Note: the PDK is modified. The flow below ran on IHP SG13G2 with a modified .lib file, in which the cells' delays, pin capacitances and power were randomly rescaled. The results are therefore not those of the original IHP SG13G2. The other PDK files (.lef, .gds, wire RC) are unchanged.

[config.mk]
export PLATFORM = ihp-sg13g2
export DESIGN_NAME = useq_loop_ctrl
export DESIGN_NICKNAME = d
export VERILOG_FILES = /design/src/rtl/useq_loop_ctrl.sv
export SDC_FILE = /design/constraint.sdc
export NUM_CORES = 1
export LEC_CHECK = 0
export BUFFER_PORTS_ARGS = -buffer_cell sg13g2_buf_2
export CORE_MARGIN = 17
export CORE_UTILIZATION = 45
export DETAILED_ROUTE_END_ITERATION = 16
export LIB_FILES = /design/modified/sg13g2_stdcell_typ_1p20V_25C.lib
export SLEW_MARGIN = 40
export SYNTH_ARGS = -nofsm -noshare
export SYNTH_HDL_FRONTEND = slang
export SYNTH_SLANG_ARGS = --single-unit
export TNS_END_PERCENT = 5
[constraint.sdc]
create_clock -name clk -period 1.8 [get_ports clk]
set_input_delay 0.09 -clock clk [delete_from_list [all_inputs] [get_ports clk]]
set_output_delay 0.09 -clock clk [all_outputs]
set_load 0.005 [all_outputs]
[src/rtl/useq_loop_ctrl.sv]
// Microsequencer loop controller: registered microcode address with
// NUM_LOOPS independent counted-loop levels (start marker / end marker pairs).
module useq_loop_ctrl #(
  parameter int UINST_ADDR_WIDTH = 9,
  parameter int CNT_WIDTH        = 11,
  parameter int NUM_LOOPS        = 8,
  localparam int IDX_W           = $clog2(NUM_LOOPS)
) (
  input  logic                           clk,
  input  logic                           rstn,
  input  logic                           start,
  input  logic [UINST_ADDR_WIDTH-1:0]    upc_start,
  input  logic                           done,
  input  logic                           stall,
  input  logic [NUM_LOOPS*CNT_WIDTH-1:0] loop_init,
  input  logic                           st_en,
  input  logic [IDX_W-1:0]               st_idx,
  input  logic                           up_en,
  input  logic [IDX_W-1:0]               up_idx,
  output logic [UINST_ADDR_WIDTH-1:0]    upc,
  output logic                           busy,
  output logic                           loop_err,
  output logic                           dbg_state
);

  typedef enum logic {IDLE = 1'b0, RUN = 1'b1} state_e;

  localparam logic [IDX_W:0] NL = (IDX_W+1)'(NUM_LOOPS);

  state_e                      state_q, state_d;
  logic [UINST_ADDR_WIDTH-1:0] upc_q, upc_d;
  logic [UINST_ADDR_WIDTH-1:0] addr_q [NUM_LOOPS];
  logic [UINST_ADDR_WIDTH-1:0] addr_d [NUM_LOOPS];
  logic [CNT_WIDTH-1:0]        cnt_q  [NUM_LOOPS];
  logic [CNT_WIDTH-1:0]        cnt_d  [NUM_LOOPS];
  logic [CNT_WIDTH-1:0]        init_a [NUM_LOOPS];
  logic                        err_q, err_d;

  logic                        run, st_v, up_v, upd_en, do_clear;
  logic [CNT_WIDTH-1:0]        cnt_cur, cnt_dec, st_init;

  always_comb begin
    for (int i = 0; i < NUM_LOOPS; i++) begin
      init_a[i] = loop_init[i*CNT_WIDTH +: CNT_WIDTH];
    end
  end

  // start and done are single-cycle strobes with no handshake; both act even
  // while stall is high, whereas loop markers only act in RUN without stall.
  always_comb begin
    run      = (state_q == RUN);
    st_v     = st_en && ({1'b0, st_idx} < NL);
    up_v     = up_en && ({1'b0, up_idx} < NL);
    cnt_cur  = up_v ? cnt_q[up_idx] : '0;
    cnt_dec  = cnt_cur - CNT_WIDTH'(1);
    st_init  = st_v ? init_a[st_idx] : '0;
    upd_en   = run && !stall && !start && !done;
    do_clear = run && done && !start;

    // Jump decision always uses the pre-store registers.
    upc_d = upc_q + UINST_ADDR_WIDTH'(1);
    if (start) begin
      upc_d = upc_start;
    end else if (done) begin
      upc_d = '0;
    end else if (!run || stall) begin
      upc_d = upc_q;
    end else if (up_v && (cnt_dec != '0)) begin
      upc_d = addr_q[up_idx];
    end

    state_d = state_q;
    if (start) begin
      state_d = RUN;
    end else if (done) begin
      state_d = IDLE;
    end

    err_d = err_q;
    if (start) begin
      err_d = 1'b0;
    end else if (upd_en && st_v && (st_init == '0)) begin
      err_d = 1'b1;
    end

    addr_d = addr_q;
    cnt_d  = cnt_q;
    if (do_clear) begin
      for (int i = 0; i < NUM_LOOPS; i++) begin
        addr_d[i] = '0;
        cnt_d[i]  = '0;
      end
    end else if (upd_en) begin
      if (up_v) begin
        cnt_d[up_idx] = cnt_dec;
      end
      // Applied after the decrement so a same-level store wins.
      if (st_v) begin
        addr_d[st_idx] = upc_q;
        cnt_d[st_idx]  = (st_init == '0) ? CNT_WIDTH'(1) : st_init;
      end
    end
  end

  always_ff @(posedge clk or negedge rstn) begin
    if (!rstn) begin
      state_q <= IDLE;
      upc_q   <= '0;
      err_q   <= 1'b0;
      for (int i = 0; i < NUM_LOOPS; i++) begin
        addr_q[i] <= '0;
        cnt_q[i]  <= '0;
      end
    end else begin
      state_q <= state_d;
      upc_q   <= upc_d;
      err_q   <= err_d;
      addr_q  <= addr_d;
      cnt_q   <= cnt_d;
    end
  end

  assign upc       = upc_q;
  assign busy      = (state_q == RUN);
  assign loop_err  = err_q;
  assign dbg_state = state_q;

endmodule
[ihp-sg13g2_excerpts/config.mk]
# Excerpt of ihp-sg13g2/config.mk
# A value set with ?= is a default, which the design's own settings replace.
export DONT_USE_CELLS += \
sg13g2_lgcp_1 \
sg13g2_sighold \
sg13g2_slgcp_1 \
sg13g2_dfrbp_2
export MIN_ROUTING_LAYER    ?= Metal2
export MAX_ROUTING_LAYER    ?= Metal5
[ihp-sg13g2_excerpts/tech.lef]
# Excerpt of ihp-sg13g2/lef/sg13g2_tech.lef
LAYER Metal1
  TYPE ROUTING ;
  DIRECTION HORIZONTAL ;
  PITCH 0.42 ;
  WIDTH 0.16 ;
END Metal1
LAYER Metal2
  TYPE ROUTING ;
  DIRECTION VERTICAL ;
  PITCH 0.48 ;
  WIDTH 0.20 ;
END Metal2
LAYER Metal3
  TYPE ROUTING ;
  DIRECTION HORIZONTAL ;
  PITCH 0.42 ;
  WIDTH 0.20 ;
END Metal3
LAYER Metal4
  TYPE ROUTING ;
  DIRECTION VERTICAL ;
  PITCH 0.48 ;
  WIDTH 0.20 ;
END Metal4
LAYER Metal5
  TYPE ROUTING ;
  DIRECTION HORIZONTAL ;
  PITCH 0.42 ;
  WIDTH 0.20 ;
END Metal5
# Excerpt of ihp-sg13g2/lef/sg13g2_stdcell.lef
SITE CoreSite
  CLASS CORE ;
  SIZE 0.48 BY 3.78 ;
END CoreSite
[ihp-sg13g2_excerpts/setRC.tcl]
# Excerpt of ihp-sg13g2/setRC.tcl
# Resistance in kohm and capacitance in pF, per um of wire. Final timing uses extracted values instead.
set_layer_rc -layer Metal2 -resistance 2.53519E-03 -capacitance 1.69121E-04
set_layer_rc -layer Metal3 -resistance 1.54329E-03 -capacitance 1.82832E-04
set_layer_rc -layer Metal4 -resistance 6.31424E-04 -capacitance 1.66454E-04
set_layer_rc -layer Metal5 -resistance 6.84051E-04 -capacitance 8.57431E-05
set_wire_rc -signal -resistance 2.07259E-03 -capacitance 1.73072E-04
set_wire_rc -clock -resistance 2.48603E-03 -capacitance 1.44812E-04
[ihp-sg13g2_excerpts/modified/cells.lib]
/* Modified .lib (not the original IHP SG13G2 values) */
/* Excerpt of the modified library that the flow read. It holds, for a selection of cell families,
   the type with the most total area after synthesis (run 1). Some cells of the worst setup path
   after layout (run 1) are included. Delay tables are given for some arcs of that path, cut to the
   rows and columns near its slews and loads. Where several tables fit an arc's edges, the slowest
   sets its delay; tables that set no delay on this path are left out. The other tables are samples,
   cut to their first index points. Other cells, attributes and tables are omitted. */
/* /design/modified/sg13g2_stdcell_typ_1p20V_25C.lib (modified) */
library (sg13g2_stdcell_typ_1p20V_25C) {
  delay_model : table_lookup;
  capacitive_load_unit (1,pf);
  leakage_power_unit : "1pW";
  time_unit : "1ns";
  voltage_unit : "1V";
  nom_voltage : 1.2;
  power_lut_template (POWER_7x7ds1) {
    variable_1 : input_transition_time;
    variable_2 : total_output_net_capacitance;
  }
  lu_table_template (TIMING_DELAY_7x7ds1) {
    variable_1 : input_net_transition;
    variable_2 : total_output_net_capacitance;
  }
  power_lut_template (passive_POWER_7x1ds1) {
    variable_1 : input_transition_time;
  }
  cell (sg13g2_a21o_1) {
    area : 12.7008;
    pin (X) {
      direction : "output";
      function : "((A1*A2)+B1)";
      timing () {
        related_pin : "A1";
        timing_sense : positive_unate;
        timing_type : combinational;
        when : "!B1";
        cell_fall (TIMING_DELAY_7x7ds1) {
          index_1 ("0.0186, 0.0966");
          index_2 ("0.001, 0.0234, 0.039");
          values ( \
            "0.0874297, 0.147887, 0.18181", \
            "0.115818, 0.176919, 0.211009" \
          );
        }
      }
    }
    pin (A1) {
      direction : "input";
      capacitance : 0.00293499;
      rise_capacitance : 0.00292678;
      fall_capacitance : 0.00294321;
    }
    pin (A2) {
      direction : "input";
      capacitance : 0.00303193;
      rise_capacitance : 0.0030795;
      fall_capacitance : 0.00298434;
    }
    pin (B1) {
      direction : "input";
      capacitance : 0.00284216;
      rise_capacitance : 0.00291164;
      fall_capacitance : 0.00277269;
    }
  }
  cell (sg13g2_a21oi_1) {
    area : 9.072;
    cell_leakage_power : 128.214;
    pin (Y) {
      direction : "output";
      function : "!((A1*A2)+B1)";
    }
    pin (A1) {
      direction : "input";
      capacitance : 0.00325503;
      rise_capacitance : 0.00322479;
      fall_capacitance : 0.00328527;
    }
    pin (A2) {
      direction : "input";
      capacitance : 0.00329345;
      rise_capacitance : 0.00334349;
      fall_capacitance : 0.00324341;
    }
    pin (B1) {
      direction : "input";
      capacitance : 0.00310855;
      rise_capacitance : 0.0031847;
      fall_capacitance : 0.00303241;
    }
  }
  cell (sg13g2_and2_1) {
    area : 9.072;
    cell_leakage_power : 129.353;
    pin (X) {
      direction : "output";
      function : "(A*B)";
      timing () {
        related_pin : "A";
        timing_sense : positive_unate;
        timing_type : combinational;
        cell_rise (TIMING_DELAY_7x7ds1) {
          index_1 ("0.0186, 0.0966, 0.174");
          index_2 ("0.001, 0.0234, 0.039");
          values ( \
            "0.08022, 0.163449, 0.21633", \
            "0.11917, 0.203576, 0.256365", \
            "0.144729, 0.230136, 0.283198" \
          );
        }
      }
    }
    pin (A) {
      direction : "input";
      capacitance : 0.0020849;
      rise_capacitance : 0.00208638;
      fall_capacitance : 0.00208341;
    }
    pin (B) {
      direction : "input";
      capacitance : 0.00207962;
      rise_capacitance : 0.00212339;
      fall_capacitance : 0.00203585;
    }
  }
  cell (sg13g2_buf_1) {
    area : 7.2576;
    cell_leakage_power : 196.364;
    pin (X) {
      direction : "output";
      function : "A";
      timing () {
        related_pin : "A";
        timing_sense : positive_unate;
        timing_type : combinational;
        cell_fall (TIMING_DELAY_7x7ds1) {
          index_1 ("0.0186, 0.0966");
          index_2 ("0.0234, 0.039, 0.0648");
          values ( \
            "0.0917073, 0.121358, 0.170143", \
            "0.120816, 0.150522, 0.199346" \
          );
        }
      }
    }
    pin (A) {
      direction : "input";
      capacitance : 0.00210495;
      rise_capacitance : 0.00213224;
      fall_capacitance : 0.00207767;
    }
  }
  cell (sg13g2_dfrbpq_1) {
    area : 48.9888;
    cell_leakage_power : 730.038;
    pin (Q) {
      direction : "output";
      function : "IQ";
      timing () {
        related_pin : "CLK";
        timing_sense : non_unate;
        timing_type : rising_edge;
        cell_fall (TIMING_DELAY_7x7ds1) {
          index_1 ("0.0186, 0.0966");
          index_2 ("0.001, 0.0234");
          values ( \
            "0.103371, 0.140109", \
            "0.128569, 0.165392" \
          );
        }
      }
    }
    pin (CLK) {
      direction : "input";
      capacitance : 0.00218805;
      rise_capacitance : 0.00234579;
      fall_capacitance : 0.00200402;
      internal_power () {
        rise_power (passive_POWER_7x1ds1) {
          index_1 ("0.0186, 0.0966");
          values ( \
            "0.0187796, 0.0181228" \
          );
        }
      }
    }
    pin (D) {
      direction : "input";
      capacitance : 0.0011215;
      rise_capacitance : 0.00111353;
      fall_capacitance : 0.00112948;
    }
    pin (RESET_B) {
      direction : "input";
      capacitance : 0.00401846;
      rise_capacitance : 0.00402631;
      fall_capacitance : 0.00401192;
    }
    ff (IQ,IQN) {
      clear : "RESET_B'";
      clocked_on : "CLK";
      next_state : "D";
    }
  }
  cell (sg13g2_inv_1) {
    area : 5.4432;
    cell_leakage_power : 57.9629;
    pin (Y) {
      direction : "output";
      function : "!(A)";
      timing () {
        related_pin : "A";
        timing_sense : negative_unate;
        timing_type : combinational;
        cell_rise (TIMING_DELAY_7x7ds1) {
          index_1 ("0.0186, 0.0966");
          index_2 ("0.001, 0.0234");
          values ( \
            "0.0205647, 0.0848969", \
            "0.0398334, 0.127379" \
          );
        }
      }
    }
    pin (A) {
      direction : "input";
      capacitance : 0.00252336;
      rise_capacitance : 0.0025689;
      fall_capacitance : 0.00247782;
    }
  }
  cell (sg13g2_mux2_1) {
    area : 18.144;
    pin (X) {
      direction : "output";
      function : "(!S*A0)+(S*A1)";
      timing () {
        related_pin : "A0";
        timing_sense : positive_unate;
        timing_type : combinational;
        cell_fall (TIMING_DELAY_7x7ds1) {
          index_1 ("0.0186, 0.0966");
          index_2 ("0.039, 0.0648");
          values ( \
            "0.204911, 0.262187", \
            "0.237129, 0.294423" \
          );
        }
      }
    }
    pin (A0) {
      direction : "input";
      capacitance : 0.00241908;
      rise_capacitance : 0.00245602;
      fall_capacitance : 0.00238213;
    }
    pin (A1) {
      direction : "input";
      capacitance : 0.00250961;
      rise_capacitance : 0.0025464;
      fall_capacitance : 0.00247282;
    }
    pin (S) {
      direction : "input";
      capacitance : 0.00439377;
      rise_capacitance : 0.00443403;
      fall_capacitance : 0.00435351;
    }
  }
  cell (sg13g2_mux4_1) {
    area : 38.1024;
    cell_leakage_power : 697.463;
    pin (X) {
      direction : "output";
      function : "(A0*(!S0*!S1))+(A1*(S0*!S1))+(A2*(!S0*S1))+(A3*(S0*S1))";
      internal_power () {
        related_pin : "S1";
        rise_power (POWER_7x7ds1) {
          index_1 ("0.0186, 0.0966");
          index_2 ("0.001, 0.0234");
          values ( \
            "0.0120471, 0.0125318", \
            "0.0125224, 0.0131095" \
          );
        }
      }
    }
    pin (A0) {
      direction : "input";
      capacitance : 0.00242069;
      rise_capacitance : 0.00245852;
      fall_capacitance : 0.00238286;
    }
    pin (A1) {
      direction : "input";
      capacitance : 0.00240097;
      rise_capacitance : 0.00243648;
      fall_capacitance : 0.00236548;
    }
    pin (A2) {
      direction : "input";
      capacitance : 0.00241951;
      rise_capacitance : 0.00245584;
      fall_capacitance : 0.00238319;
    }
    pin (A3) {
      direction : "input";
      capacitance : 0.00247324;
      rise_capacitance : 0.00250855;
      fall_capacitance : 0.00243793;
    }
    pin (S0) {
      direction : "input";
      capacitance : 0.00717644;
      rise_capacitance : 0.00855267;
      fall_capacitance : 0.0058002;
    }
    pin (S1) {
      direction : "input";
      capacitance : 0.0043657;
      rise_capacitance : 0.00441377;
      fall_capacitance : 0.00431764;
    }
  }
  cell (sg13g2_nand2_1) {
    area : 7.2576;
    cell_leakage_power : 80.4331;
    pin (Y) {
      direction : "output";
      function : "!(A*B)";
      internal_power () {
        related_pin : "B";
        rise_power (POWER_7x7ds1) {
          index_1 ("0.0186, 0.0966, 0.174");
          index_2 ("0.001, 0.0234, 0.039");
          values ( \
            "0.00266623, 0.00286789, 0.00283415", \
            "0.00245771, 0.00268182, 0.00268893", \
            "0.00261673, 0.00259753, 0.00264826" \
          );
        }
      }
    }
    pin (A) {
      direction : "input";
      capacitance : 0.00216445;
      rise_capacitance : 0.00219573;
      fall_capacitance : 0.00213317;
    }
    pin (B) {
      direction : "input";
      capacitance : 0.00223359;
      rise_capacitance : 0.00232202;
      fall_capacitance : 0.00214515;
    }
  }
  cell (sg13g2_nand4_1) {
    area : 10.8864;
    pin (Y) {
      direction : "output";
      function : "!(A*B*C*D)";
      timing () {
        related_pin : "B";
        timing_sense : negative_unate;
        timing_type : combinational;
        cell_fall (TIMING_DELAY_7x7ds1) {
          index_1 ("0.0186, 0.0966, 0.174");
          index_2 ("0.001, 0.0234");
          values ( \
            "0.0605397, 0.211818", \
            "0.0825388, 0.239041", \
            "0.0982056, 0.264856" \
          );
        }
      }
    }
    pin (A) {
      direction : "input";
      capacitance : 0.00215327;
      rise_capacitance : 0.00217685;
      fall_capacitance : 0.00212969;
    }
    pin (B) {
      direction : "input";
      capacitance : 0.00225775;
      rise_capacitance : 0.00233023;
      fall_capacitance : 0.00218527;
    }
    pin (C) {
      direction : "input";
      capacitance : 0.0022718;
      rise_capacitance : 0.00235381;
      fall_capacitance : 0.00218979;
    }
    pin (D) {
      direction : "input";
      capacitance : 0.00224951;
      rise_capacitance : 0.00234095;
      fall_capacitance : 0.00215806;
    }
  }
  cell (sg13g2_nor2_1) {
    area : 7.2576;
    cell_leakage_power : 117.751;
    pin (Y) {
      direction : "output";
      function : "!(A+B)";
    }
    pin (A) {
      direction : "input";
      capacitance : 0.00270621;
      rise_capacitance : 0.00268084;
      fall_capacitance : 0.00273157;
    }
    pin (B) {
      direction : "input";
      capacitance : 0.00259796;
      rise_capacitance : 0.00266357;
      fall_capacitance : 0.00253235;
    }
  }
  cell (sg13g2_nor4_2) {
    area : 21.7728;
    pin (Y) {
      direction : "output";
      function : "!(A+B+C+D)";
      timing () {
        related_pin : "C";
        timing_sense : negative_unate;
        timing_type : combinational;
        cell_rise (TIMING_DELAY_7x7ds1) {
          index_1 ("0.0966, 0.174");
          index_2 ("0.001, 0.0468");
          values ( \
            "0.0909804, 0.310177", \
            "0.103553, 0.329364" \
          );
        }
      }
    }
    pin (A) {
      direction : "input";
      capacitance : 0.0051254;
      rise_capacitance : 0.00506619;
      fall_capacitance : 0.00518461;
    }
    pin (B) {
      direction : "input";
      capacitance : 0.00508827;
      rise_capacitance : 0.00507283;
      fall_capacitance : 0.00510371;
    }
    pin (C) {
      direction : "input";
      capacitance : 0.00504813;
      rise_capacitance : 0.00507313;
      fall_capacitance : 0.00502313;
    }
    pin (D) {
      direction : "input";
      capacitance : 0.00492523;
      rise_capacitance : 0.00508963;
      fall_capacitance : 0.00476084;
    }
  }
  cell (sg13g2_o21ai_1) {
    area : 9.072;
    cell_leakage_power : 197.558;
    pin (Y) {
      direction : "output";
      function : "!((A1+A2)*B1)";
      timing () {
        related_pin : "A2";
        timing_sense : negative_unate;
        timing_type : combinational;
        cell_rise (TIMING_DELAY_7x7ds1) {
          index_1 ("0.0186, 0.0966");
          index_2 ("0.001, 0.0234");
          values ( \
            "0.0608232, 0.225019", \
            "0.0914133, 0.262072" \
          );
        }
      }
    }
    pin (A1) {
      direction : "input";
      capacitance : 0.00259609;
      rise_capacitance : 0.00266742;
      fall_capacitance : 0.00252477;
    }
    pin (A2) {
      direction : "input";
      capacitance : 0.00257226;
      rise_capacitance : 0.00271621;
      fall_capacitance : 0.00242832;
    }
    pin (B1) {
      direction : "input";
      capacitance : 0.00247142;
      rise_capacitance : 0.00254071;
      fall_capacitance : 0.00240212;
    }
  }
  cell (sg13g2_or2_1) {
    area : 9.072;
    cell_leakage_power : 114.895;
    pin (X) {
      direction : "output";
      function : "(A+B)";
      timing () {
        related_pin : "A";
        timing_sense : positive_unate;
        timing_type : combinational;
        cell_rise (TIMING_DELAY_7x7ds1) {
          index_1 ("0.0186, 0.0966");
          index_2 ("0.001, 0.0234, 0.039");
          values ( \
            "0.0512937, 0.11133, 0.150854", \
            "0.0851127, 0.145625, 0.185198" \
          );
        }
      }
    }
    pin (A) {
      direction : "input";
      capacitance : 0.00180219;
      rise_capacitance : 0.00179529;
      fall_capacitance : 0.00180908;
    }
    pin (B) {
      direction : "input";
      capacitance : 0.0016769;
      rise_capacitance : 0.00171474;
      fall_capacitance : 0.00163905;
    }
  }
  cell (sg13g2_xnor2_1) {
    area : 14.5152;
    cell_leakage_power : 220.087;
    pin (Y) {
      direction : "output";
      function : "!(A^B)";
      timing () {
        related_pin : "A";
        timing_sense : positive_unate;
        timing_type : combinational;
        when : "B";
        cell_rise (TIMING_DELAY_7x7ds1) {
          index_1 ("0.0966, 0.174");
          index_2 ("0.001, 0.0234");
          values ( \
            "0.0862453, 0.143485", \
            "0.103837, 0.161999" \
          );
        }
      }
    }
    pin (A) {
      direction : "input";
      capacitance : 0.0047223;
      rise_capacitance : 0.00475018;
      fall_capacitance : 0.00469442;
    }
    pin (B) {
      direction : "input";
      capacitance : 0.00427418;
      rise_capacitance : 0.00429207;
      fall_capacitance : 0.00425629;
    }
  }
}
The following results are with the modified .lib, not the original.
Word-level counts from Yosys, hierarchy flattened
Index checks and enable logic that the tools add are counted.
{"block": "classes", "reduce_logical": 22, "div": 0, "n_addsub": 2, "magnitude_cmp": 4, "shift": 0, "bitwise_logic": 2, "eq_ne": 1, "muxes": 38, "n_mul": 0}
{"cell": "$mux 88", "n": 6}
{"cell": "$mux 72", "n": 3}
{"cell": "$bwmux 88", "n": 2}
{"cell": "$mux 11", "n": 9}
{"cell": "$bwmux 72", "n": 1}
{"cell": "$bmux 11 s3", "n": 2}
{"cell": "$demux 11 s3", "n": 2}
{"cell": "$mux 9", "n": 7}
{"cell": "$bmux 9 s3", "n": 1}
{"cell": "$demux 9 s3", "n": 1}
{"cell": "$logic_not 11->1", "n": 1}
{"cell": "$reduce_bool 11->1", "n": 1}
{"cell": "$sub 11x1->11 const B", "n": 1}
{"cell": "$logic_and 1x1->1", "n": 10}
{"cell": "$add 9x1->9 const B", "n": 1}
{"cell": "$ge 4x4->1 const B", "n": 2}
{"cell": "$lt 4x1->1 const B", "n": 2}
{"cell": "$not 3->4", "n": 2}
{"cell": "$reduce_bool 2->1", "n": 4}
{"cell": "$logic_not 1->1", "n": 4}
{"cell": "$mux 1", "n": 4}
{"cell": "$ne 3x3->1 const B", "n": 1}
{"cell": "$reduce_and 2->1", "n": 1}
{"cell": "$logic_or 1x1->1", "n": 1}
{"block": "totals", "mem_count": 0, "out_inout_bits": 12, "inputBits": 110, "latch_bits": 0, "ff_bits": 171, "wordCells": 88, "ram_bits": 0, "romBits": 0}

Depth between registers and ports, before layout
Gate-level depths: netlist (run 1).
{"block": "logic_depth", "ltp_word": 14, "depth_mapped": 12, "mapped_depth_nobuf": 7}

Worst setup path after synthesis (run 1)
Ideal clock, no wire load.
{"block": "synth_path", "path_kind": "input -> register", "start": "input st_idx[1]", "end": "register cnt_q[0] (netlist name)", "n_path_buf": 4, "setup_ps": 78, "path_stages": 10, "arrival_time_ps": 1250, "setup_slack_ps": 472, "required_ps": 1722, "path_cell_list": "buf_1 buf_4 mux4_1 mux2_1 buf_1 or3_1 or4_1 buf_4 a221oi_1 a21o_1"}
{"block": "synth_between", "elab_chain_cells": 11, "word_cells_on_any_way": 16, "classes_between": "order compare: 2; mux: 11; bitwise: 1; reduce/logical: 2"}
{"element": "start, declared", "line": "17", "text": "input logic [IDX_W-1:0] st_idx,"}
{"element": "$not 3->4 (*)", "line": "56, 100"}
{"element": "$bmux 11 s3", "line": "56", "text": "st_init = st_v ? init_a[st_idx] : '0;"}
{"element": "$mux 11 (implied by the code) (2 in a row)", "line": "56"}
{"element": "$mux 11", "line": "56"}
{"element": "$logic_not 11->1", "line": "100", "text": "cnt_d[st_idx] = (st_init == '0) ? CNT_WIDTH'(1) : st_init;"}
{"element": "$mux 11", "line": "100"}
{"element": "$bwmux 88 (*)", "line": "100"}
{"element": "$mux 88 (*)", "line": "98", "text": "if (st_v) begin"}
{"element": "$mux 88 (*)", "line": "93", "text": "end else if (upd_en) begin"}
{"element": "$mux 88 (*)", "line": "88", "text": "if (do_clear) begin"}
{"element": "end signal, assigned", "line": "119", "text": "cnt_q <= cnt_d;"}
{"element": "end, declared", "line": "34", "text": "logic [CNT_WIDTH-1:0] cnt_q [NUM_LOOPS];"}
Mark *: on every way between the ends. The rest lies on a longest branch, timed or not. The select of a mux whose other input is x is not followed.
A chain may end at the register's enable or synchronous reset.

Worst setup path in the final report (run 1)
{"block": "layout_path", "start": "register cnt_q[55] (netlist name)", "end": "register upc_q[1], in the netlist upc[1]"}
{"block": "layout_between", "elab_chain_cells": 11}
{"element": "$bmux 11 s3", "line": "54", "text": "cnt_cur = up_v ? cnt_q[up_idx] : '0;"}
{"element": "$mux 11 (implied by the code) (2 in a row)", "line": "54"}
{"element": "$mux 11", "line": "54"}
{"element": "$sub 11x1->11", "line": "55", "text": "cnt_dec = cnt_cur - CNT_WIDTH'(1);"}
{"element": "$reduce_bool 11->1", "line": "68", "text": "end else if (up_v && (cnt_dec != '0)) begin"}
{"element": "$logic_and 1x1->1", "line": "68"}
{"element": "$mux 9", "line": "68"}
{"element": "$mux 9", "line": "66", "text": "end else if (!run || stall) begin"}
{"element": "$mux 9", "line": "64", "text": "end else if (done) begin"}
{"element": "$mux 9", "line": "62", "text": "if (start) begin"}
{"element": "end signal, assigned", "line": "116", "text": "upc_q <= upc_d;"}
{"element": "end, declared", "line": "31", "text": "logic [UINST_ADDR_WIDTH-1:0] upc_q, upc_d;"}
Every way passes these cells. The select of a mux whose other input is x is not followed.

Cells and area after synthesis (run 1), for the excerpt's cell types
{"lib_cell": "dfrbpq_1", "n": 171, "area_um2": 8377.1}
{"lib_cell": "mux4_1", "n": 54, "area_um2": 2057.5}
{"lib_cell": "nand2_1", "n": 263, "area_um2": 1908.7}
{"lib_cell": "a21oi_1", "n": 196, "area_um2": 1778.1}
{"lib_cell": "o21ai_1", "n": 174, "area_um2": 1578.5}
{"lib_cell": "buf_1", "n": 122, "area_um2": 885.4}
{"lib_cell": "a21o_1", "n": 43, "area_um2": 546.1}
{"lib_cell": "mux2_1", "n": 29, "area_um2": 526.2}
{"lib_cell": "nor2_1", "n": 71, "area_um2": 515.3}
{"lib_cell": "and2_1", "n": 22, "area_um2": 199.6}
{"lib_cell": "inv_1", "n": 17, "area_um2": 92.5}
{"lib_cell": "xnor2_1", "n": 6, "area_um2": 87.1}
{"lib_cell": "or2_1", "n": 6, "area_um2": 54.4}
{"lib_cell": "nand4_1", "n": 2, "area_um2": 21.8}
{"lib_cell": "nor4_2", "n": 1, "area_um2": 21.8}
{"lib_cell": "types not in the excerpt (22)", "n": 186, "area_um2": 2144.7}
{"lib_cell": "all cells", "n": 1363, "area_um2": 20795.0}

Cell delays on the worst setup path of the routed design (run 1)
Extracted parasitics: loads include the wires, and delays are computed at the effective capacitance, not at the whole load.
{"block": "layout_launch", "path_kind": "register -> register", "launch_clk_at_ns": 0.3037}
{"lib_cell": "dfrbpq_1", "pins": "CLK -> Q", "edge_in_out": "rise -> fall", "wire_delay_in_ns": 0.0000, "in_slew_ns": 0.0225, "fanout": 3, "load_cap_pF": 0.0145, "cell_delay_ns": 0.1266}
{"lib_cell": "mux4_1", "pins": "A2 -> X", "edge_in_out": "fall -> fall", "wire_delay_in_ns": 0.0002, "in_slew_ns": 0.0352, "fanout": 1, "load_cap_pF": 0.0054, "cell_delay_ns": 0.1888}
{"lib_cell": "mux2_1", "pins": "A0 -> X", "edge_in_out": "fall -> fall", "wire_delay_in_ns": 0.0001, "in_slew_ns": 0.0437, "fanout": 7, "load_cap_pF": 0.0393, "cell_delay_ns": 0.2155}
{"lib_cell": "nor4_2", "pins": "C -> Y", "edge_in_out": "fall -> rise", "wire_delay_in_ns": 0.0011, "in_slew_ns": 0.1327, "fanout": 3, "load_cap_pF": 0.0174, "cell_delay_ns": 0.1761}
{"lib_cell": "xnor2_1", "pins": "A -> Y", "edge_in_out": "rise -> rise", "wire_delay_in_ns": 0.0002, "in_slew_ns": 0.1616, "fanout": 2, "load_cap_pF": 0.0062, "cell_delay_ns": 0.1145}
{"lib_cell": "nand4_1", "pins": "B -> Y", "edge_in_out": "rise -> fall", "wire_delay_in_ns": 0.0000, "in_slew_ns": 0.0763, "fanout": 1, "load_cap_pF": 0.0088, "cell_delay_ns": 0.1306}
{"lib_cell": "buf_2", "pins": "A -> X", "edge_in_out": "fall -> fall", "wire_delay_in_ns": 0.0001, "in_slew_ns": 0.1150, "fanout": 6, "load_cap_pF": 0.0366, "cell_delay_ns": 0.1284}
{"lib_cell": "buf_1", "pins": "A -> X", "edge_in_out": "fall -> fall", "wire_delay_in_ns": 0.0017, "in_slew_ns": 0.0596, "fanout": 8, "load_cap_pF": 0.0342, "cell_delay_ns": 0.1272}
{"lib_cell": "a21o_1", "pins": "A1 -> X", "edge_in_out": "fall -> fall", "wire_delay_in_ns": 0.0005, "in_slew_ns": 0.0946, "fanout": 1, "load_cap_pF": 0.0035, "cell_delay_ns": 0.1220}
{"lib_cell": "o21ai_1", "pins": "A2 -> Y", "edge_in_out": "fall -> rise", "wire_delay_in_ns": 0.0000, "in_slew_ns": 0.0283, "fanout": 1, "load_cap_pF": 0.0028, "cell_delay_ns": 0.0782}
{"block": "layout_path_end", "arrival_time_ns": 1.7154, "required_ns": 2.0150, "setup_slack_ns": 0.2996}

The following results are with the modified .lib, not the original.
==> metrics.csv, run 1 <==
metric;value;unit
dp_slack;0.105;ns
clkTransAtPathRegs;0.02;ns
numCtsBuffers;49;
cts.path.max_buffers;3;
p_clk_share;34.5;%
fin_nets;1711;
drv_cap;0;
ff_latch_area;0.00838;mm^2
dr.pass1.iters;5;
synth.distinct_cells;37;
port_buffers;121;
status;finished, violations left;
yosys.area.top_type;dfrbpq_1;
p_sw;1.95;mW
synth_top_area_share;40.3;%
diodes;0;
endpoint_kind;flop;
num_vias;11500;
setup_violations;0;
grt_pass1_vias;11400;
hold_class;in -> reg;
power_density;675;mW/mm^2
drv_slew;0;
critical_path_required;2.02;ns
dp_hpwl;41.9;mm
crit_chain;mux4_1, mux2_1, nor4_2, xnor2_1, nand4_1, buf_2, buf_1, a21o_1, o21ai_1;
critPathLaunchType;flop;
hold_viol;0;
drive_gt1_share;13.9;%
core_area;0.0454;mm^2
area_growth;15.4;%
start_util;45.8;%
use_metal4;0.791;%
cts.sinks;171;
yosysSeqAreaShare;40.3;%
wl_per_cell;34.2;um
finalClockSkew;0.0174;ns
gp_congestion;0.598;
syn_area_per_cell;15.3;um^2
root_buffer;buf_8;
die_height;249;um
cts_tree;done;
die_width;249;um
grt_pass1_wl;82.7;mm
clkLatencyLatePin;0.31;ns
gr-usage-metal3;18.7;%
grt_start_max_net_pins;17;
leakagePower;1970;nW
setup_tns;0;ns
synth_area_leaders;dfrbpq_1 (40%), mux4_1 (9.9%), nand2_1 (9.2%);
multi_input_area;0.0109;mm^2
rsz0062_at_grt;false;
worst_pin_slew;0.503;ns
totalWireLength;55.1;mm
crit_type;reg -> reg;
fin_crit;1.50;ns
power.share.sequential;56.6;%
ios;122;
dieArea;0.0620;mm^2
path_max_fanout;8;
fin_crit_sh;83.4;%
vias_per_cell;7.11;
drt_iter0_drc;919;
violations;max-fanout violations;
intPower;14.3;mW
max_stage_delay;0.22;ns
synth_warnings;1;
cp.arrival;1.72;ns
comb_power_share;8.9;%
syn_nets;1473;
antenna_found_initial;0;
layout_setup_ws;0.300;ns
cts-htree-levels;5;
drc;0;
fmax;666;MHz
ys_seq_elements;171;
syn_inst;1363;
vdd_drop_max;20.3;mV
gr-usage-metal2;28.0;%
nWellTaps;0;
critPathSlowestCell;mux2_1;
fp-row-count;56;
drv_fanout;1;
track_usage;11.6;%
busiest_layer;Metal2;
gr-total-overflow;0;
swShare;12.0;%
syn_area;0.0208;mm^2
slew_headroom;79.9;%
ant_nets;0;
fillers;2533;
[synth_stat cells]
| cell | instances |
|---|---|
| and3_1 | 7 |
| inv_2 | 1 |
| a221oi_1 | 14 |
| mux4_1 | 54 |
| dfrbpq_1 | 171 |
| inv_1 | 17 |
| nor2_2 | 2 |
| nor2b_1 | 17 |
| or2_1 | 6 |
| buf_4 | 7 |
| nand2_2 | 2 |
| nor4_2 | 1 |
| nand4_1 | 2 |
| buf_2 | 22 |
| or3_1 | 4 |
| xor2_1 | 2 |
| nand2_1 | 263 |
| nor2_1 | 71 |
| buf_1 | 122 |
| a21o_1 | 43 |
| buf_16 | 2 |
| nand3b_1 | 3 |
| nor4_1 | 3 |
| mux2_2 | 2 |
| nand3_1 | 8 |
| mux2_1 | 29 |
| a22oi_1 | 45 |
| a21oi_1 | 196 |
| nand2b_1 | 20 |
| and4_1 | 1 |
| a21oi_2 | 3 |
| nor3_1 | 14 |
| xnor2_1 | 6 |
| o21ai_1 | 174 |
| and2_1 | 22 |
| buf_8 | 4 |
| or4_1 | 3 |
[logic make-up (layout without fill, tap and decap cells)]
family	count (synthesis)	count (layout)	synth area share, %
AOI/OAI and AO/OA	475	475	22.3
muxes	85	85	12.6
and+or+nand+nor	449	449	17.2
xor gates and xnor gates	8	8	0.558
buffers and inverters	175	422	7.08
DFF	171	171	40.3
[power groups by stage]
stage	Combinational [mW]	Clock [mW]	Sequential (mW)
5_1_grt	1.54	5.78	9.18
2_1_floorplan	0.992	0	9.20
3_5_place_dp	1.40	0	9.23
6_report	1.45	5.59	9.17
4_1_cts	1.43	5.59	9.17
3_3_place_gp	1.38	0	9.23
[stage by stage]
stage / total power, mW / std cells / cell area, um^2 / utilization, % / hold WS [ns]
after CTS: 16.2 / 1610 / 24000 / 52.8 / 0.0567
after detailed placement: 10.6 / 1539 / 22200 / 48.9 / 0.196
final: 16.2 / 1610 / 24000 / 52.8 / 0.0574
after global placement: 10.6 / 1539 / 22200 / 48.9 / 0.192
after global routing: 16.5 / 1610 / 24000 / 52.8 / 0.0366
after floorplan: 10.2 / 1363 / 20800 / - / 0.155
[worst paths after layout]
| kind | startpoint | endpoint | slack [ns] | cells after the start |
|---|---|---|---|---|
| min in group asynchronous | rstn | cnt_q[74]$_DFFE_PN0P_ | 0.11 | 2 |
| max in group asynchronous | rstn | addr_q[27]$_DFFE_PN0P_ | 1.19 | 4 |
| min | st_en | loop_err$_DFFE_PN0P_ | 0.06 | 4 |
| min reg2reg | cnt_q[81]$_DFFE_PN0P_ | cnt_q[81]$_DFFE_PN0P_ | 0.20 | 2 |
| max | cnt_q[55]$_DFFE_PN0P_ | upc[1]$_DFFE_PN0P_ | 0.30 | 9 |
| max reg2reg | cnt_q[55]$_DFFE_PN0P_ | upc[1]$_DFFE_PN0P_ | 0.30 | 9 |
[placed cells by master (no fill, tap or decap), drive strengths merged]
cell type,Yosys,layout
a21o,43,43
a21oi,199,199
a221oi,14,14
a22oi,45,45
and2,22,22
and3,7,7
and4,1,1
buf,157,393
dfrbpq,171,171
dlygate4sd3,0,11
inv,18,18
mux2,31,31
mux4,54,54
nand2,265,265
nand2b,20,20
nand3,8,8
nand3b,3,3
nand4,2,2
nor2,73,73
nor2b,17,17
nor3,14,14
nor4,4,4
o21ai,174,174
or2,6,6
or3,4,4
or4,3,3
xnor2,6,6
xor2,2,2
[critical path: cells and delay by family (launching register included)]
kind,cells,cell delay (ns)
mux,2,0.41
simple gates,2,0.31
buf+inv,2,0.26
compound gates,2,0.20
flops,1,0.13
xor+xnor,1,0.11
[state kept, by name (all words and copies together), names as in the netlist]
signal / flops
upc: 9
addr_q: 72
cnt_q: 88
busy: 1
loop_err: 1
[cell type report]
type	count	area share, %
inverters	18	0.416
clock buffers	60	6.68
flip-flops and latches	171	34.9
multi-input cells	1017	45.6
repair buffers	344	12.4
[metal layers]
layer	routed length (um)	vias to the layer above
Metal1	-	5466
Metal2	26100	5465
Metal3	24800	512
Metal4	4120	9
Metal5	76	-
[what timing repair did]
item | in CTS | in global routing
gates resized for setup | 0 | 0
hold buffers | 11 | 0
setup buffers | 0 | 0
hold endpoints to repair | 11 | 0
Power figures use the tool's default switching activity.
==> inputs of run 2 (changes only) <==
==> constraint.sdc (replaced) <==
create_clock -name clk -period 1.4 [get_ports clk]
set_input_delay 0.07 -clock clk [delete_from_list [all_inputs] [get_ports clk]]
set_output_delay 0.07 -clock clk [all_outputs]
set_load 0.005 [all_outputs]
The following results are with the modified .lib, not the original.
==> run 2 against run 1 <==
Effect of this change:
- the flow still finishes with violations (max-fanout violations)
- wire length increased by 1.8%
- largest cell class unchanged
- power increased by 30%
- critical path type unchanged
- die area unchanged
- first-iteration DRC count decreased by 3.2%
==> metrics.csv, run 2 (same netlist as run 1, synthesis figures left out) <==
metric;value;unit;change
multi_input_area;0.0110;mm^2;+0.26%
leakagePower;1920;nW;-2.6%
track_usage;11.9;%;+0.27 points
finalClockSkew;0.00710;ns;-0.0103 ns
endpoint_kind;flop;;
die_width;249;um;unchanged
rr_endpoint;upc[4]$_DFFE_PN0P_;;
fin_crit;1.34;ns;-0.157 ns
clkTransAtPathRegs;0.03;ns;about the same
max_stage_delay;0.19;ns;-0.03 ns
dieArea;0.0620;mm^2;unchanged
drv_slew;0;;unchanged
cts.sinks;171;;unchanged
start_util;45.8;%;unchanged
numCtsBuffers;49;;unchanged
fin_nets;1791;;+4.7%
slew_headroom;89.4;%;+9.5 points
drive_gt1_share;16.6;%;+2.7 points
status;finished, violations left;;
port_buffers;121;;unchanged
area_growth;19.8;%;
fp-row-count;56;;unchanged
wl_per_cell;33.2;um;-3.1%
totalWireLength;56.1;mm;+1.8%
rsz0062_at_grt;true;;
largest_register;cnt_q;;
num_vias;11700;;+1.9%
worst_pin_slew;0.266;ns;-0.237 ns
ff2ff_path_depth;9;;unchanged
cts-htree-levels;5;;unchanged
drc;0;;unchanged
crit_chain;mux4_1, mux2_2, nor4_2, xnor2_1, nand4_1, buf_4, buf_8, a21o_1, o21ai_1;;
crit_type;reg -> reg;;
layout_commonest_cell;nand2_1;;
path_delay_family;multiplexers;;
grt_pass1_wl;84.8;mm;+2.5%
die_height;249;um;unchanged
gr-total-overflow;0;;unchanged
ff_latch_area;0.00838;mm^2;about the same
drv_cap;0;;unchanged
violations;max-fanout violations;;
critical_path_required;1.61;ns;-0.41 ns
dr.pass1.iters;5;;unchanged
power_density;844;mW/mm^2;+25%
critPathLaunch;cnt_q[11]$_DFFE_PN0P_;;
layout_setup_ws;0.0571;ns;-0.243 ns
fin_crit_sh;95.9;%;+13 points
dp_slack;-0.184;ns;-0.289 ns
gp_congestion;0.605;;+1.3%
nWellTaps;0;;unchanged
antenna_found_initial;0;;unchanged
fmax;745;MHz;+12%
ant_nets;0;;unchanged
critPathLaunchType;flop;;
clkLatencyLatePin;0.30;ns;about the same
cts.path.max_buffers;3;;unchanged
fillers;2519;;-0.55%
vias_per_cell;6.90;;-2.9%
dp_hpwl;43.1;mm;+2.7%
grt_start_max_net_pins;17;;unchanged
vdd_drop_max;15.7;mV;-23%
ios;122;;unchanged
path_max_fanout;8;;unchanged
crit_buf_inv;2;;unchanged
hold_viol;0;;unchanged
drt_iter0_drc;890;;-3.2%
endpoint;upc[4]$_DFFE_PN0P_;;
r2r_start;cnt_q[11]$_DFFE_PN0P_;;
cp.arrival;1.55;ns;-0.17 ns
mostFrequentLayoutCells;nand2_1 (262), buf_1 (212), a21oi_1 (194);;
diodes;0;;unchanged
total_power;21.0;mW;+30%
cp_num_cells;9;;unchanged
hold_class;in -> reg;;
largest_register_ffs;88;;unchanged
setup_violations;0;;unchanged
root_buffer;buf_8;;
critPathSlowestCell;mux4_1;;
drv_fanout;1;;unchanged
grt_pass1_vias;11700;;+2.4%
reg2reg_slack;0.06;ns;-0.24 ns
cts_tree;done;;
core_area;0.0454;mm^2;unchanged
-- run 2: worst min-delay path by stage --
stage / cells after the start / slack (ns) / to / start
6_report: 4 / 0.06 / loop_err$_DFFE_PN0P_ / st_en
5_1_grt: 4 / 0.05 / loop_err$_DFFE_PN0P_ / st_en
4_1_cts: 5 / 0.05 / upc[8]$_DFFE_PN0P_ / stall
3_5_place_dp: 2 / 0.20 / cnt_q[71]$_DFFE_PN0P_ / cnt_q[71]$_DFFE_PN0P_
3_3_place_gp: 2 / 0.19 / cnt_q[81]$_DFFE_PN0P_ / cnt_q[81]$_DFFE_PN0P_
2_1_floorplan: 0 / 0.13 / addr_q[0]$_DFFE_PN0P_ / rstn
-- run 2: cell type report --
| type | count | area share (%) |
|---|---|---|
| clock buffer | 60 | 6.44 |
| sequential | 171 | 33.6 |
| timing repair buffer | 424 | 15.5 |
| multi-input combinational | 1017 | 44.1 |
| inverter | 18 | 0.400 |
-- run 2: repair_timing --
item | 4_1_cts | 5_1_grt
hold buffers | 11 | 0
resized for setup | 0 | 8
setup buffers | 0 | 3
hold endpoints to repair | 11 | 0
setup endpoints to repair | 0 | 51
-- run 2: power breakdown --
group,internal [mW],switching [mW]
Clock,5.65,1.54
Sequential,11.7,0.101
Combinational,1.16,0.896
Total,18.5,2.54
-- run 2: worst register-to-register path, delay by kind of cell (launching register included) --
| family | cells | stage delay, ns |
|---|---|---|
| compound gates | 2 | 0.19 |
| xor+xnor | 1 | 0.11 |
| buf+inv | 2 | 0.18 |
| flops | 1 | 0.13 |
| mux | 2 | 0.36 |
| simple gates | 2 | 0.27 |
-- run 2: layer usage --
| layer | share of wire [%] | track usage, % | wire length, um |
|---|---|---|---|
| Metal2 | 48 | 28.9 | 26700 |
| Metal3 | 44 | 18.5 | 24900 |
| Metal4 | 7.9 | 1.25 | 4430 |
| Metal5 | 0.15 | 0 | 86 |
-- run 2: through the flow --
stage / hold slack [ns] / area, um^2 / setup TNS, ns / std cells / utilization (%)
3_3_place_gp: 0.193 / 23100 / -3.48 / 1616 / 50.8
2_1_floorplan: 0.135 / 20800 / 0 / 1363 / -
4_1_cts: 0.0499 / 24900 / 0 / 1687 / 54.7
6_report: 0.0555 / 24900 / 0 / 1690 / 54.9
3_5_place_dp: 0.197 / 23100 / -5.55 / 1616 / 50.8
5_1_grt: 0.0508 / 24900 / -0.0690 / 1690 / 54.9
==> inputs of run 3 (changes only) <==
--- a/config.mk
+++ b/config.mk
@@ -7,7 +7,8 @@
 export LEC_CHECK = 0
 export BUFFER_PORTS_ARGS = -buffer_cell sg13g2_buf_2
 export CORE_MARGIN = 17
-export CORE_UTILIZATION = 45
+export CORE_UTILIZATION = 40
+export CTS_BUF_LIST = sg13g2_buf_2 sg13g2_buf_4 sg13g2_buf_8
 export DETAILED_ROUTE_END_ITERATION = 16
 export LIB_FILES = /design/modified/sg13g2_stdcell_typ_1p20V_25C.lib
 export SLEW_MARGIN = 40
The following results are with the modified .lib, not the original.
==> run 3 against run 2 <==
Effect of this change:
- the run still ends with max-fanout violations unresolved
- maximum frequency down 2.4%
- register-to-register slack worse by 0.03 ns
- cell count up 0.71%
- critical path depth up 1
- first-iteration DRC count down 4.9%
- combinational power about the same
- via count up 0.33%
- largest cell class unchanged
- highest routed layer unchanged
==> metrics.csv, run 3 (same netlist as run 1, synthesis figures left out) <==
metric;value;unit;change
instances_no_fill;1702;;+0.71%
worst_pin_slew;0.302;ns;+0.0363 ns
fin_crit;1.38;ns;+0.0337 ns
drv_cap;0;;unchanged
num_vias;11700;;+0.33%
ios;122;;unchanged
nWellTaps;0;;unchanged
largest_register;cnt_q;;
finalClockSkew;0.0181;ns;+0.0110 ns
die_width;262;um;+5.2%
stdcell_area;0.0248;mm^2;-0.68%
fp-row-count;59;;+5.4%
grt_start_max_net_pins;17;;unchanged
power_density;793;mW/mm^2;-6.0%
critPathLaunchType;flop;;
fin_nets;1803;;+0.67%
cts_tree;done;;
port_buffers;121;;unchanged
die_height;262;um;+5.2%
gr-total-overflow;0;;unchanged
post-place-cells;1625;;+0.56%
ant_nets;0;;unchanged
crit_type;reg -> reg;;
start_util;41.0;%;-4.8 points
clkLatencyLatePin;0.26;ns;-0.04 ns
dieArea;0.0687;mm^2;+11%
cts-htree-levels;5;;unchanged
root_buffer;buf_8;;
hold_viol;0;;unchanged
totalWireLength;56.2;mm;+0.26%
placed_cell_area;0.0232;mm^2;+0.53%
track_usage;10.6;%;-1.3 points
core_area;0.0507;mm^2;+12%
drv_slew;0;;unchanged
endpoint_kind;flop;;
setup_violations;0;;unchanged
leakagePower;2350;nW;+22%
violations;max-fanout violations;;
reg2reg_slack;0.02;ns;-0.03 ns
dp_hpwl;44.0;mm;+2.1%
fmax;726;MHz;-2.4%
drc;0;;unchanged
drive_gt1_share;17.3;%;+0.71 points
mostFrequentLayoutCells;nand2_1 (262), buf_1 (217), a21oi_1 (193);;
cts.path.max_buffers;3;;unchanged
critical_path_required;1.56;ns;-0.05 ns
cts.sinks;171;;unchanged
dr.pass1.iters;7;;+2
slew_headroom;87.9;%;-1.4 points
wl_per_cell;33.0;um;-0.45%
drv_fanout;1;;unchanged
layout_commonest_cell;nand2_1;;
clkTransAtPathRegs;0.02;ns;about the same
path_max_fanout;5;;-3
rsz0062_at_grt;true;;
antenna_found_initial;0;;unchanged
numCtsBuffers;49;;unchanged
cp.arrival;1.54;ns;about the same
status;finished, violations left;;
holdWs;0.0337;ns;-0.0218 ns
area_growth;19.0;%;
grt_pass1_vias;11600;;-0.88%
post-route-util;48.8;%;-6.1 points
grt_pass1_wl;84.2;mm;-0.65%
vdd_drop_max;18.7;mV;+19%
vias_per_cell;6.88;;-0.38%
hold_class;in -> reg;;
drt_iter0_drc;846;;-4.9%
largest_register_ffs;88;;unchanged
fin_crit_sh;98.3;%;+2.4 points
diodes;0;;unchanged
gp_congestion;0.601;;-0.79%
-- run 3: cell count changes in the layout (fill, tap and decap cells not counted), moves of 2 or more --
cell           before  now
buf_1             212  217
dlygate4sd3_1      11    9
buf_8              48   67
buf_16             16    0
buf_4              18   23
-- run 3: path summary, 6_finish.rpt --
kind	start	to	cells after the start
min reg2reg	cnt_q[81]$_DFFE_PN0P_	cnt_q[81]$_DFFE_PN0P_	2
min in group asynchronous	rstn	upc[5]$_DFFE_PN0P_	2
max reg2reg	cnt_q[1]$_DFFE_PN0P_	upc[0]$_DFFE_PN0P_	10
max	cnt_q[1]$_DFFE_PN0P_	upc[0]$_DFFE_PN0P_	10
min	upc_start[4]	upc[4]$_DFFE_PN0P_	3
max in group asynchronous	rstn	cnt_q[82]$_DFFE_PN0P_	5
-- run 3: area by class of cell --
| cell class | instances | area (um^2) |
|---|---|---|
| fillers | 2953 | 26000 |
| inverters | 18 | 99.8 |
| multi-input cells | 1017 | 11000 |
| clock buffers | 60 | 1260 |
| flip-flops and latches | 171 | 8380 |
| repair buffers | 436 | 4010 |
-- run 3: report_power, final --
group	switching [mW]	internal, mW
Sequential	0.103	11.7
Clock	1.41	4.34
Combinational	0.898	1.19
Total	2.41	17.2
-- run 3: worst max-delay path, stage by stage, from the launching register on --
cell and delay [ns]:
dfrbpq_2 0.12, mux4_1 0.20, mux2_2 0.16, buf_1 0.06, nand2b_1 0.06, nor4_1 0.10, nand4_1 0.17, buf_4 0.13
buf_1 0.08, and4_1 0.10, nor4_1 0.09
-- run 3: layer usage --
| metal | track usage (%) | wire length (um) | up-vias | share of wire, % |
|---|---|---|---|---|
| Metal5 | 0 | 88 | - | 0.16 |
| Metal3 | 17.0 | 25300 | 521 | 45 |
| Metal1 | - | - | 5654 | - |
| Metal2 | 25.5 | 26800 | 5516 | 48 |
| Metal4 | 0.690 | 4110 | 14 | 7.3 |
-- run 3: what timing repair did --
action	4_1_cts	5_1_grt
pin swaps	2	13
hold buffers	7	2
endpoints found under the setup margin	7	64
setup buffers	1	8
endpoints found under the hold margin	7	4
gates resized for setup	1	15
-- run 3: stage by stage --
step	total power, mW	worst slack [ns]	TNS (ns)
2_1_floorplan	13.1	0.0924	0
3_3_place_gp	13.8	-0.133	-3.57
3_5_place_dp	13.8	-0.127	-5.26
4_1_cts	19.5	-0.00203	-0.00203
5_1_grt	20.0	-0.0544	-0.558
6_report	19.6	0.0234	0
